--- config.mk ---
export PLATFORM = ihp-sg13g2
export DESIGN_NAME = pwr_sequencer
export DESIGN_NICKNAME = d
export VERILOG_FILES = /design/src/rtl/pwr_sequencer.sv
export SDC_FILE = /design/constraint.sdc
export NUM_CORES = 1
export LEC_CHECK = 0
export BUFFER_PORTS_ARGS = -buffer_cell sg13g2_buf_1
export CAP_MARGIN = 20
export CORE_ASPECT_RATIO = 0.8
export CORE_MARGIN = 25
export CORE_UTILIZATION = 60
export CTS_BUF_LIST = sg13g2_buf_4
export DETAILED_ROUTE_END_ITERATION = 6
export PLACE_DENSITY = 0.89
export SYNTH_ARGS = -nofsm -noshare
export SYNTH_HDL_FRONTEND = slang
export SYNTH_SLANG_ARGS = --single-unit
--- constraint.sdc ---
create_clock -name clk -period 3.2 [get_ports clk]
set_input_delay 0.64 -clock clk [delete_from_list [all_inputs] [get_ports clk]]
set_output_delay 0.64 -clock clk [all_outputs]
set_load 0.01 [all_outputs]
--- src/rtl/pwr_sequencer.sv ---
// pwr_sequencer: push-button power sequencer driving NUM_RAILS ordered rail enables with fault abort
module pwr_sequencer #(
  parameter int NUM_RAILS   = 2,
  parameter int DEB_CYCLES  = 1048576,
  parameter int STEP_CYCLES = 1048576
) (
  input  logic                 clk,
  input  logic                 rst,
  input  logic                 btn,
  input  logic                 fault,
  output logic [NUM_RAILS-1:0] rail_en,
  output logic                 pwr_good,
  output logic                 busy,
  output logic                 fault_latched
);
  localparam int DW = $clog2(DEB_CYCLES);
  localparam int SW = $clog2(STEP_CYCLES);
  localparam logic [DW-1:0] DEB_MAX  = DW'(DEB_CYCLES - 1);
  localparam logic [SW-1:0] STEP_MAX = SW'(STEP_CYCLES - 1);
  typedef enum logic [2:0] {OFF_REL, OFF_ARM, RAMP_UP, ON_REL, ON_ARM, RAMP_DN} state_t;
  state_t               r_state;
  logic [1:0]           r_btn_sync;
  logic [1:0]           r_flt_sync;
  logic [DW-1:0]        r_deb;
  logic [SW-1:0]        r_step;
  logic                 w_btn;
  logic                 w_flt;
  logic                 w_level;
  logic                 w_deb_done;
  logic                 w_step_done;
  logic                 w_abort;
  logic [NUM_RAILS-1:0] w_up_next;
  logic [NUM_RAILS-1:0] w_dn_next;
  assign w_btn       = r_btn_sync[1];
  assign w_flt       = r_flt_sync[1];
  assign pwr_good    = (r_state == ON_REL) || (r_state == ON_ARM);
  assign busy        = (r_state == RAMP_UP) || (r_state == RAMP_DN);
  assign w_deb_done  = w_level && (r_deb == DEB_MAX);
  assign w_step_done = busy && (r_step == STEP_MAX);
  assign w_abort     = w_flt && ((r_state == RAMP_UP) || pwr_good);
  // rails are always a contiguous run from bit 0, so shifting adds or drops the top rail
  assign w_up_next   = (rail_en << 1) | NUM_RAILS'(1);
  assign w_dn_next   = rail_en >> 1;
  // qualifying button level for the current debounce state; a press is not honoured during a fault
  always_comb begin
    w_level = 1'b0;
    case (r_state)
      OFF_REL, ON_REL: w_level = !w_btn;
      OFF_ARM:         w_level = w_btn && !w_flt;
      ON_ARM:          w_level = w_btn;
      default:         w_level = 1'b0;
    endcase
  end
  // two-flop synchronisers for the asynchronous button and fault pins
  always_ff @(posedge clk or posedge rst) begin
    if (rst) begin
      r_btn_sync <= '0;
      r_flt_sync <= '0;
    end else begin
      r_btn_sync <= {r_btn_sync[0], btn};
      r_flt_sync <= {r_flt_sync[0], fault};
    end
  end
  // sequencing FSM with debounce and step timers; a fault abort overrides the normal transition
  always_ff @(posedge clk or posedge rst) begin
    if (rst) begin
      r_state       <= OFF_REL;
      rail_en       <= '0;
      fault_latched <= 1'b0;
      r_deb         <= '0;
      r_step        <= '0;
    end else begin
      r_deb  <= (w_level && !w_deb_done) ? r_deb + 1'b1 : '0;
      r_step <= (busy && !w_step_done) ? r_step + 1'b1 : '0;
      case (r_state)
        OFF_REL: if (w_deb_done) r_state <= OFF_ARM;
        OFF_ARM: if (w_deb_done) begin
          rail_en       <= NUM_RAILS'(1);
          fault_latched <= 1'b0;
          r_state       <= (NUM_RAILS == 1) ? ON_REL : RAMP_UP;
        end
        RAMP_UP: if (w_step_done) begin
          rail_en <= w_up_next;
          if (w_up_next[NUM_RAILS-1]) r_state <= ON_REL;
        end
        ON_REL: if (w_deb_done) r_state <= ON_ARM;
        ON_ARM: if (w_deb_done) begin
          rail_en <= w_dn_next;
          r_state <= (w_dn_next == '0) ? OFF_REL : RAMP_DN;
        end
        RAMP_DN: if (w_step_done) begin
          rail_en <= w_dn_next;
          if (w_dn_next == '0) r_state <= OFF_REL;
        end
        default: r_state <= OFF_REL;
      endcase
      if (w_abort) begin
        rail_en       <= w_dn_next;
        fault_latched <= 1'b1;
        r_deb         <= '0;
        r_step        <= '0;
        r_state       <= (w_dn_next == '0) ? OFF_REL : RAMP_DN;
      end
    end
  end
endmodule
=== Word level (Yosys, flattened, before mapping) ===
Index checks and enable logic that the tools add are counted.
W data, S select, Z words.

* Equal/unequal tests: 15
* Add/sub/neg operators: 2
* Reductions and logical operators: 22
* Multiplexer cells: 25

{| class="wikitable"
|+ Operators with widths
! cell !! number
|-
| $mux W20 || 4
|-
| $add A20 B1 Y20 const B || 2
|-
| $eq A20 B20 Y1 const B || 2
|-
| $mux W3 || 10
|-
| $ne A3 B3 Y1 const B || 7
|-
| $pmux W3 S6 || 1
|-
| $mux W2 || 5
|-
| $pmux W2 S4 || 1
|-
| $reduce_and A8 Y1 || 1
|-
| $eq A3 B2 Y1 const B || 2
|-
| $eq A3 B3 Y1 const B || 2
|-
| $logic_and A1 B1 Y1 || 6
|-
| $reduce_and A5 Y1 || 1
|-
| $reduce_bool A5 Y1 || 1
|-
| $logic_not A1 Y1 || 4
|-
| $reduce_bool A2 Y1 || 2
|-
| $eq A3 B1 Y1 const B || 1
|-
| $logic_not A3 Y1 || 1
|-
| $logic_or A1 B1 Y1 || 3
|-
| $mux W1 || 3
|-
| $ne A3 B2 Y1 const B || 1
|-
| $pmux W1 S3 || 1
|-
| $logic_not A2 Y1 || 1
|-
| $reduce_and A2 Y1 || 1
|-
| $reduce_or A2 Y1 || 1
|}

* Register bits after elaboration: 50
* Logic and storage cells: 71
* Output and inout port bits: 5

=== Longest topological paths before layout ===
Gate-level depths: netlist of the first run.

* Word-level depth: 8
* Mapped depth: 7
* Depth with buffers taken out: 6

=== Worst setup path after synthesis of the first run ===
Ideal clock, no wire load.

* Kind: reg2reg
* Start point: register r_step[0]
* End point: register r_state[0]
* Required time: 3.082 ns
* Library setup time: 0.118 ns
* Path slack: 1.830 ns
* Data arrival time: 1.252 ns
* Stages on the path, launching flop included: 7
* Period minus slack after synthesis: 1.370 ns
* Cells stage by stage: dfrbpq_1 -> nand4_1 -> nor4_2 -> a21oi_1 -> nor2_2 -> and4_1 -> mux2_1

* Word-level cells in the longest chain between the ends: 4
* Elaborated cells on any way between the ends: 5

{| class="wikitable"
|+ RTL lines
! element !! line !! RTL
|-
| start: declaration || 25 || <nowiki>logic [SW-1:0] r_step;</nowiki>
|-
| start signal: assignment || 74 || <nowiki>r_step <= (busy && !w_step_done) ? r_step + 1'b1 : '0;</nowiki>
|-
| $eq A20 B20 Y1 * || 39 || <nowiki>assign w_step_done = busy && (r_step == STEP_MAX);</nowiki>
|-
| $logic_and A1 B1 Y1 * || 39 ||
|-
| $ne A3 B3 Y1 (no source line) || n/a ||
|-
| $reduce_and A8 Y1 (no source line) * || n/a ||
|-
| end signal: assignment || 80 || <nowiki>r_state <= (NUM_RAILS == 1) ? ON_REL : RAMP_UP;</nowiki>
|-
| end signal: assignment || 89 || <nowiki>r_state <= (w_dn_next == '0) ? OFF_REL : RAMP_DN;</nowiki>
|-
| end signal: assignment || 102 || <nowiki>r_state <= (w_dn_next == '0) ? OFF_REL : RAMP_DN;</nowiki>
|-
| end: declaration || 21 || <nowiki>state_t r_state;</nowiki>
|}

Mark *: on every way between the ends. The rest lies on a longest branch, timed or not.
A chain may end at the register's enable or synchronous reset.

=== Worst setup path in the final report of the first run ===
* Start point: register r_state[1]
* End point: output pwr_good

* Word-level cells in the longest chain between the ends: 2
* Elaborated cells on any way between the ends: 3

{| class="wikitable"
|+ RTL lines
! element !! line !! RTL
|-
| $eq A3 B2 Y1 / $eq A3 B3 Y1 (equally long branches) || 36 || <nowiki>assign pwr_good = (r_state == ON_REL) || (r_state == ON_ARM);</nowiki>
|-
| $logic_or A1 B1 Y1 * || 36 ||
|-
| end: declaration || 12 || <nowiki>output logic pwr_good,</nowiki>
|}

Marks and branches as above.

==> results of run 1 <==
-- critical path: stages, from the launching register on --
cell      delay (ns)
dfrbpq_1        0.25
buf_1           0.17
nor2b_1         0.21
a21o_1          0.16
buf_1           0.09
-- synthesized netlist by cell type --
| cell | n | area [sq um] |
|---|---|---|
| a22oi_1 | 2 | 21.7 |
| or3_1 | 1 | 12.7 |
| nor2b_1 | 3 | 27.2 |
| buf_4 | 2 | 29.0 |
| and4_1 | 6 | 87.1 |
| nand3_1 | 14 | 127 |
| buf_2 | 2 | 18.1 |
| and2_1 | 8 | 72.6 |
| xor2_1 | 24 | 348 |
| nor4_1 | 1 | 10.9 |
| inv_1 | 9 | 49.0 |
| o21ai_1 | 5 | 45.4 |
| a21o_1 | 3 | 38.1 |
| or2_1 | 1 | 9.07 |
| a221oi_1 | 1 | 14.5 |
| and3_1 | 1 | 12.7 |
| nor3_2 | 1 | 16.3 |
| nor2_1 | 52 | 377 |
| a21oi_1 | 4 | 36.3 |
| xnor2_1 | 13 | 189 |
| dfrbpq_1 | 50 | 2450 |
| nor2_2 | 1 | 10.9 |
| nor3_1 | 1 | 9.07 |
| mux2_1 | 5 | 90.7 |
| nand4_1 | 13 | 142 |
| nand2_1 | 16 | 116 |
| nand3b_1 | 2 | 25.4 |
| nand2b_1 | 3 | 27.2 |
| nor4_2 | 2 | 43.5 |
| buf_1 | 3 | 21.8 |
-- per-layer routing --
| metal | vias up | track usage, % |
|---|---|---|
| Metal5 | - | 0 |
| Metal4 | 0 | 0 |
| Metal3 | 24 | 7.52 |
| Metal2 | 750 | 11.5 |
| Metal1 | 929 | - |
-- stage by stage --
stage          hold slack (ns)  setup WS (ns)  instances  power, W
6_report                 0.198           1.45        278   0.00110
5_1_grt                  0.199           1.35        278   0.00114
4_1_cts                  0.197           1.43        278   0.00111
3_5_place_dp             0.184           1.54        263  0.000878
3_3_place_gp             0.186           1.60        263  0.000877
2_1_floorplan            0.184           1.48        249  0.000872
-- logic make-up after synthesis --
kind of cell | after synthesis | share of synthesized area [%]
compound gates | 15 | 3.48
xor+xnor | 37 | 12.0
buf+inv | 16 | 2.63
flops | 50 | 54.7
mux | 5 | 2.03
simple gates | 126 | 25.2
-- power groups by stage --
stage | sequential (W) | clock (W) | combinational [W]
6_report | 0.000849 | 0.000238 | 0.0000171
5_1_grt | 0.000848 | 0.000268 | 0.0000192
4_1_cts | 0.000849 | 0.000245 | 0.0000174
3_5_place_dp | 0.000861 | 0 | 0.0000172
3_3_place_gp | 0.000861 | 0 | 0.0000164
2_1_floorplan | 0.000860 | 0 | 0.0000118
-- flip-flops by register name, indices dropped and copies added (netlist names) --
name and cells:
r_flt_sync 2, fault_latched 1, rail_en 2, r_state 3
r_btn_sync 2, r_deb 20, r_step 20
-- worst paths after layout --
path / startpoint / to / slack (ns) / cells past startpoint
max: r_state[1] / pwr_good / 1.45 / 4
min: r_btn_sync[0] / r_btn_sync[1] / 0.20 / 0
max reg2reg: r_step[2] / r_state[0] / 1.61 / 6
min reg2reg: r_btn_sync[0] / r_btn_sync[1] / 0.20 / 0
max in group asynchronous: rst / rail_en[1] / 1.80 / 5
min in group asynchronous: rst / r_flt_sync[0] / 0.68 / 2
-- final cells by class --
cell class	count	area share [%]
Clock buffer	9	2.76
Clock inverter	6	0.691
Inverter	9	1.04
Multi-Input combinational cell	183	40.4
Sequential cell	50	51.8
Timing Repair Buffer	21	3.23
==> flow_metrics.env, run 1 <==
export IMPL_first_pass_iters=4
export IMPL_clk_latency_ns=0.23
export IMPL_vias_per_cell=6.13
export IMPL_gr_total_overflow=0
export IMPL_cts_htree_levels=3
export IMPL_cts_root_buf="buf_4"
export IMPL_dpl_cell_area_sq_mm=0.00456
export IMPL_crit_type="flip-flop to primary output"
export IMPL_die_area_sq_mm=0.0187
export IMPL_wl_metal4_microns=80
export IMPL_crit_arrival_ns=1.11
export IMPL_drive_above_1_share_pct=4.68
export IMPL_clockPowerShare_pct=21.6
export IMPL_diodes=0
export IMPL_start_kind="flip-flop"
export IMPL_cts_tree="done"
export IMPL_pin_count=9
export IMPL_power_leakage_nw=179
export IMPL_synth_cells=249
export IMPL_wl_metal2_microns=3240
export IMPL_finalSetupViolations=0
export IMPL_critical_path_required_ns=2.56
export IMPL_drt_total_wl_microns=5950
export IMPL_outcome="completed"
export IMPL_row_count=20
export IMPL_period_minus_slack_ns=1.75
export IMPL_tightest_slew_ns=0.354
export IMPL_synth_seq_cells=50
export IMPL_utilization_pct=65.1
export IMPL_regArea_sq_mm=0.00245
export IMPL_cts_buffer_depth=2
export IMPL_dr_wl_metal3_microns=2630
export IMPL_p_switching_w=0.000145
export IMPL_mostFrequentLayoutCells="nor2_1 (52), dfrbpq_1 (50), xor2_1 (24), buf_1 (21), nand2_1 (16)"
export IMPL_synth_nets=253
export IMPL_initial_core_util_pct=61.7
export IMPL_p_int_w=0.000960
export IMPL_drc_errors=0
export IMPL_port_buffer_count=8
export IMPL_multiInputGateArea_sq_mm=0.00191
export IMPL_hold_viol_final=0
export IMPL_final_area_sq_mm=0.00472
export IMPL_synthToLayoutAreaGrowth_pct=5.51
export IMPL_finClkSkew_ns=0.00370
export IMPL_vias=1703
export IMPL_postSynthAreaPerCell_sq_um=18.0
export IMPL_wire_per_inst_microns=21.4
export IMPL_slew_headroom_pct=85.9
export IMPL_min_path_type="flip-flop to flip-flop"
export IMPL_antenna_left=0
export IMPL_endpoint_kind="primary output"
export IMPL_die_x_microns=147
export IMPL_grt_pass1_vias=1783
export IMPL_antenna_found_initial=0
export IMPL_die_h_microns=127
export IMPL_sequentialPowerShare_pct=76.9
export IMPL_pwr_share_comb_pct=1.5
export IMPL_p_per_area_mw_per_mm2=234
export IMPL_post_route_period_util_pct=54.8
export IMPL_fanout_violations=0
export IMPL_rsz0062_at_grt="no"
export IMPL_setup_tns_ns=0
export IMPL_nNetsFinal=278
export IMPL_fillCellCount=349
export IMPL_drv_cap=0
export IMPL_yosysWarningCount=1
export IMPL_max_freq_mhz=571
export IMPL_grt_usage_pct=4.63
export IMPL_cts_sinks=50
export IMPL_place_hpwl_microns=4410
export IMPL_path_clk_slew_ns=0.05
export IMPL_swShare_pct=13.1
export IMPL_cts_hold_buf=0
export IMPL_cts_setup_buffers=0
export IMPL_drt_iter0_markers=91
export IMPL_syn_area_sq_mm=0.00448
export IMPL_max_vdd_ir_drop_uv=1230
export IMPL_coreArea_sq_mm=0.00726
export IMPL_cts_resized=0
export IMPL_num_tap_cells=0
export IMPL_grt_max_degree=9
export IMPL_gp_congestion=0.468
export IMPL_dr_max_layer_used="Metal4"
export IMPL_crit_fanout=8
export IMPL_numCtsBuffers=9
export IMPL_ys_types=30
export IMPL_slew_violations=0
export IMPL_grt_pass1_wl_microns=9890
export IMPL_synth_seq_area_share_pct=54.7
export IMPL_mostFrequentLayoutCell="nor2_1"
No activity file was read; power rests on OpenSTA's default activity.
==> inputs of run 2 (changes only) <==
CORE_UTILIZATION = 56   (was 60)
PLACE_DENSITY = 0.87   (was 0.89)
clock period = 1.4 ns   (was 3.2 ns; I/O delays follow)
==> flow_metrics.env, run 2 (synthesis results as in run 1) <==
export IMPL_cts_buffer_depth=2
export IMPL_cts_tree="done"
export IMPL_diodes=0
export IMPL_wire_per_inst_microns=21.9
export IMPL_max_freq_mhz=754
export IMPL_fanout_violations=0
export IMPL_mostFrequentLayoutCell="nor2_1"
export IMPL_post_route_period_util_pct=94.8
export IMPL_crit_fanout=5
export IMPL_antenna_left=0
export IMPL_crit_arrival_ns=1.45
export IMPL_start_kind="flip-flop"
export IMPL_drt_iter0_markers=117
export IMPL_final_area_sq_mm=0.00488
export IMPL_cp_slowest_cell="nand4_1"
export IMPL_dpl_cell_area_sq_mm=0.00469
export IMPL_setup_ws_ns=0.0734
export IMPL_slew_violations=0
export IMPL_first_pass_iters=4
export IMPL_finalSetupViolations=0
export IMPL_hold_viol_final=0
export IMPL_port_buffer_count=8
export IMPL_rsz0062_at_grt="yes"
export IMPL_busiest_layer="Metal2"
export IMPL_use_metal2_pct=11.1
export IMPL_die_area_sq_mm=0.0195
export IMPL_grt_use_metal4_pct=0
export IMPL_cts_sinks=50
export IMPL_min_path_type="input port to flip-flop"
export IMPL_outcome="completed"
export IMPL_mostFrequentLayoutCells="nor2_1 (51), dfrbpq_1 (49), buf_1 (29), xor2_1 (24), nand2_1 (16)"
export IMPL_grt_pass1_wl_microns=10700
export IMPL_critical_path_required_ns=1.52
export IMPL_drc_errors=0
export IMPL_cts_htree_levels=3
export IMPL_crit_type="flip-flop to flip-flop"
export IMPL_vias=1802
export IMPL_cp_slowest_stage_delay_ns=0.26
export IMPL_numCtsBuffers=9
export IMPL_grt_util_metal3_pct=8.41
export IMPL_grt_pass1_vias=1846
export IMPL_dpl_worst_slack_ns=0.0462
export IMPL_gp_congestion=0.478
export IMPL_endpoint_kind="flip-flop"
export IMPL_fin_cells=295
export IMPL_top_regs="r_deb: 20 flops, r_step: 20 flops, r_state: 3 flops"
export IMPL_worst_path_buf_inv=0
export IMPL_path_clk_slew_ns=0.05
export IMPL_critical_path_cell_chain="nand4_1, nor4_2, a21oi_1, nor2_2, and4_1, mux2_1"
export IMPL_coreArea_sq_mm=0.00751
export IMPL_pin_count=9
export IMPL_nNetsFinal=295
export IMPL_die_x_microns=150
export IMPL_critPathTopFamily="simple AND/OR/NAND/NOR gates"
export IMPL_cts_hold_buf=0
export IMPL_grt_max_degree=9
export IMPL_drive_above_1_share_pct=8.47
export IMPL_drv_cap=0
export IMPL_num_tap_cells=0
export IMPL_grt_usage_pct=4.82
export IMPL_p_per_area_mw_per_mm2=522
export IMPL_die_h_microns=130
export IMPL_setup_tns_ns=0
export IMPL_antenna_found_initial=0
export IMPL_slew_headroom_pct=89.4
export IMPL_cts_root_buf="buf_4"
export IMPL_period_minus_slack_ns=1.33
export IMPL_vias_per_cell=6.11
export IMPL_dp_cells=279
export IMPL_synthToLayoutAreaGrowth_pct=9.00
export IMPL_utilization_pct=65.0
export IMPL_power_leakage_nw=189
export IMPL_drt_total_wl_microns=6470
export IMPL_initial_core_util_pct=59.6
export IMPL_tightest_slew_ns=0.267
export IMPL_row_count=20
export IMPL_place_hpwl_microns=4760
export IMPL_max_vdd_ir_drop_uv=4510
export IMPL_gr_total_overflow=0
export IMPL_clk_latency_ns=0.23
export IMPL_finClkSkew_ns=0.00454
## run 2: cell types whose count changed in the layout (fill, tap and decap cells not counted), sizes merged
cell,before,now
buf,30,47
## run 2: worst register-to-register path: stages (launching register included)
cell	delay, ns
dfrbpq_1	0.21
nand4_1	0.26
nor4_2	0.23
a21oi_1	0.12
nor2_2	0.12
and4_1	0.18
mux2_1	0.10
## run 2: area by class of cell
type | instances | area (sq um)
inverters | 9 | 49.0
flip-flops and latches | 50 | 2450
clock buffers | 9 | 131
repair buffers | 38 | 298
clock inverters | 6 | 32.7
fillers | 349 | 2630
multi-input cells | 183 | 1920
## run 2: worst paths after layout
| check | startpoint | to | slack [ns] | cells past startpoint |
|---|---|---|---|---|
| worst max-delay path | r_step[8] | r_state[0] | 0.07 | 6 |
| worst min-delay path | fault | r_flt_sync[0] | 0.12 | 1 |
| worst max register to register | r_step[8] | r_state[0] | 0.07 | 6 |
| worst min register to register | r_flt_sync[0] | r_flt_sync[1] | 0.20 | 0 |
| max in group asynchronous | rst | r_step[10] | 0.63 | 4 |
| min in group asynchronous | rst | r_deb[14] | 0.35 | 2 |
## run 2: metal layers
layer	wire length, microns	up-vias
Metal1	-	963
Metal2	3270	801
Metal3	2950	38
Metal4	253	0
Metal5	0	-
## run 2: timing repair
action	CTS	global route
endpoints found under the setup margin	0	14
gates resized for setup	0	5
setup buffers	0	1
## run 2: report_power, final
group	internal (W)	switching, W	total [W]
registers	0.00193	0.00000678	0.00194
clock network	0.000250	0.000311	0.000561
logic	0.0000144	0.0000308	0.0000452
total	0.00220	0.000349	0.00255
## run 2: through the flow
stage,total power [W],hold slack (ns)
after floorplan,0.00199,0.184
after global placement,0.00201,0.186
after detailed placement,0.00201,0.185
after CTS,0.00256,0.110
after global routing,0.00262,0.0961
final,0.00255,0.123
==> inputs of run 3 (changes only) <==
RECOVER_POWER = 100   (was not set)
==> flow_metrics.env, run 3 (synthesis results as in run 1) <==
export IMPL_p_per_area_mw_per_mm2=522
export IMPL_fanout_violations=0
export IMPL_holdWs_ns=0.123
export IMPL_p_total_w=0.00254
export IMPL_slew_violations=0
export IMPL_antenna_found_initial=0
export IMPL_critical_path_cell_chain="nand4_1, nor4_2, a21oi_1, nor2_2, and4_1, mux2_1"
export IMPL_gr_total_overflow=0
export IMPL_drv_cap=0
export IMPL_diodes=0
export IMPL_row_count=20
export IMPL_drt_total_wl_microns=6450
export IMPL_first_pass_iters=4
export IMPL_finClkSkew_ns=0.00450
export IMPL_port_buffer_count=8
export IMPL_dr_wl_metal3_microns=2960
export IMPL_num_tap_cells=0
export IMPL_cp_slowest_cell="nand4_1"
export IMPL_start_kind="flip-flop"
export IMPL_synthToLayoutAreaGrowth_pct=8.83
export IMPL_numCtsBuffers=9
export IMPL_worst_path_buf_inv=0
export IMPL_min_path_type="input port to flip-flop"
export IMPL_top_regs="r_deb: 20 flops, r_step: 20 flops, r_state: 3 flops"
export IMPL_cts_buffer_depth=2
export IMPL_post_route_period_util_pct=94.8
export IMPL_grt_usage_pct=4.82
export IMPL_mostFrequentLayoutCells="nor2_1 (51), dfrbpq_1 (49), buf_1 (33), xor2_1 (24), nand2_1 (16)"
export IMPL_grt_max_degree=9
export IMPL_finalSetupViolations=0
export IMPL_vias=1801
export IMPL_power_leakage_nw=189
export IMPL_place_hpwl_microns=4760
export IMPL_drt_iter0_markers=101
export IMPL_wl_metal2_microns=3230
export IMPL_max_freq_mhz=753
export IMPL_clk_latency_ns=0.23
export IMPL_coreArea_sq_mm=0.00751
export IMPL_cts_sinks=50
export IMPL_grt_pass1_vias=1846
export IMPL_drc_errors=0
export IMPL_grt_pass1_wl_microns=10700
export IMPL_hold_viol_final=0
export IMPL_cp_num_cells=6
export IMPL_die_h_microns=130
export IMPL_pin_count=9
export IMPL_critPathTopFamily="simple AND/OR/NAND/NOR gates"
export IMPL_setup_ws_ns=0.0722
export IMPL_outcome="completed"
export IMPL_rsz0062_at_grt="yes"
export IMPL_gp_congestion=0.478
export IMPL_die_x_microns=150
export IMPL_max_vdd_ir_drop_uv=4510
export IMPL_fillCellCount=351
export IMPL_crit_fanout=5
export IMPL_crit_type="flip-flop to flip-flop"
export IMPL_cts_tree="done"
export IMPL_endpoint_kind="flip-flop"
export IMPL_dr_max_layer_used="Metal4"
export IMPL_wl_metal4_microns=262
export IMPL_vias_per_cell=6.11
export IMPL_antenna_left=0
export IMPL_slew_headroom_pct=89.4
export IMPL_cts_htree_levels=3
export IMPL_crit_arrival_ns=1.45
export IMPL_drive_above_1_share_pct=7.12
export IMPL_initial_core_util_pct=59.6
export IMPL_path_clk_slew_ns=0.05
export IMPL_period_minus_slack_ns=1.33
export IMPL_dpl_worst_slack_ns=0.0462
export IMPL_worstRegToRegCells=6
export IMPL_cts_root_buf="buf_4"
export IMPL_tightest_slew_ns=0.265
export IMPL_wire_per_inst_microns=21.9
export IMPL_cp_slowest_stage_delay_ns=0.26
export IMPL_mostFrequentLayoutCell="nor2_1"
export IMPL_die_area_sq_mm=0.0195
export IMPL_hold_path_depth=1
export IMPL_nNetsFinal=295
export IMPL_critical_path_required_ns=1.52
## run 3: cell types whose count changed in the layout (fill, tap and decap cells not counted)
| cell | delta |
|---|---|
| buf_1 | +4 |
| buf_2 | -4 |
## run 3: where the power goes
part           internal (W)  switching (W)
registers           0.00193     0.00000676
logic             0.0000132      0.0000309
clock network      0.000250       0.000311
total               0.00220       0.000349
## run 3: repair_timing
item                       4_1_cts  5_1_grt
setup endpoints to repair        0       14
hold buffers                     0        0
setup buffers                    0        1
gates resized for setup          0        5
## run 3: metal layers
layer   global-route usage, %  vias up
Metal1                      -      963
Metal2                   11.1      797
Metal3                   8.41       41
Metal4                      0        0
Metal5                      0        -
## run 3: worst reg2reg max path, stage by stage, from the launching register on
cell and delay [ns]:
dfrbpq_1 0.21, nand4_1 0.26, nor4_2 0.23, a21oi_1 0.12, nor2_2 0.12, and4_1 0.18
mux2_1 0.10
## run 3: area by class of cell
| type | instances | area [sq um] | area share, % |
|---|---|---|---|
| Clock buffer | 9 | 131 | 2.68 |
| Inverter | 9 | 49.0 | 1.01 |
| Timing Repair Buffer | 38 | 290 | 5.96 |
| Sequential cell | 50 | 2450 | 50.3 |
| Clock inverter | 6 | 32.7 | 0.670 |
| Multi-Input combinational cell | 183 | 1920 | 39.4 |
## run 3: path summary, 6_finish.rpt
check | slack (ns) | end | start
setup / recovery | 0.07 | r_state[0] | r_step[8]
hold reg to reg | 0.20 | r_flt_sync[1] | r_flt_sync[0]
setup reg to reg | 0.07 | r_state[0] | r_step[8]
hold / removal | 0.12 | r_flt_sync[0] | fault
min in group asynchronous | 0.35 | r_deb[14] | rst
max in group asynchronous | 0.45 | r_step[19] | rst
## run 3: metrics by stage
| stage | setup TNS (ns) | area, sq um | cells | utilization [%] |
|---|---|---|---|---|
| 2_1_floorplan | 0 | 4480 | 249 | - |
| 3_3_place_gp | 0 | 4690 | 279 | 62.5 |
| 3_5_place_dp | 0 | 4690 | 279 | 62.5 |
| 4_1_cts | 0 | 4860 | 294 | 64.7 |
| 5_1_grt | -0.0154 | 4870 | 295 | 64.9 |
| 6_report | 0 | 4870 | 295 | 64.9 |
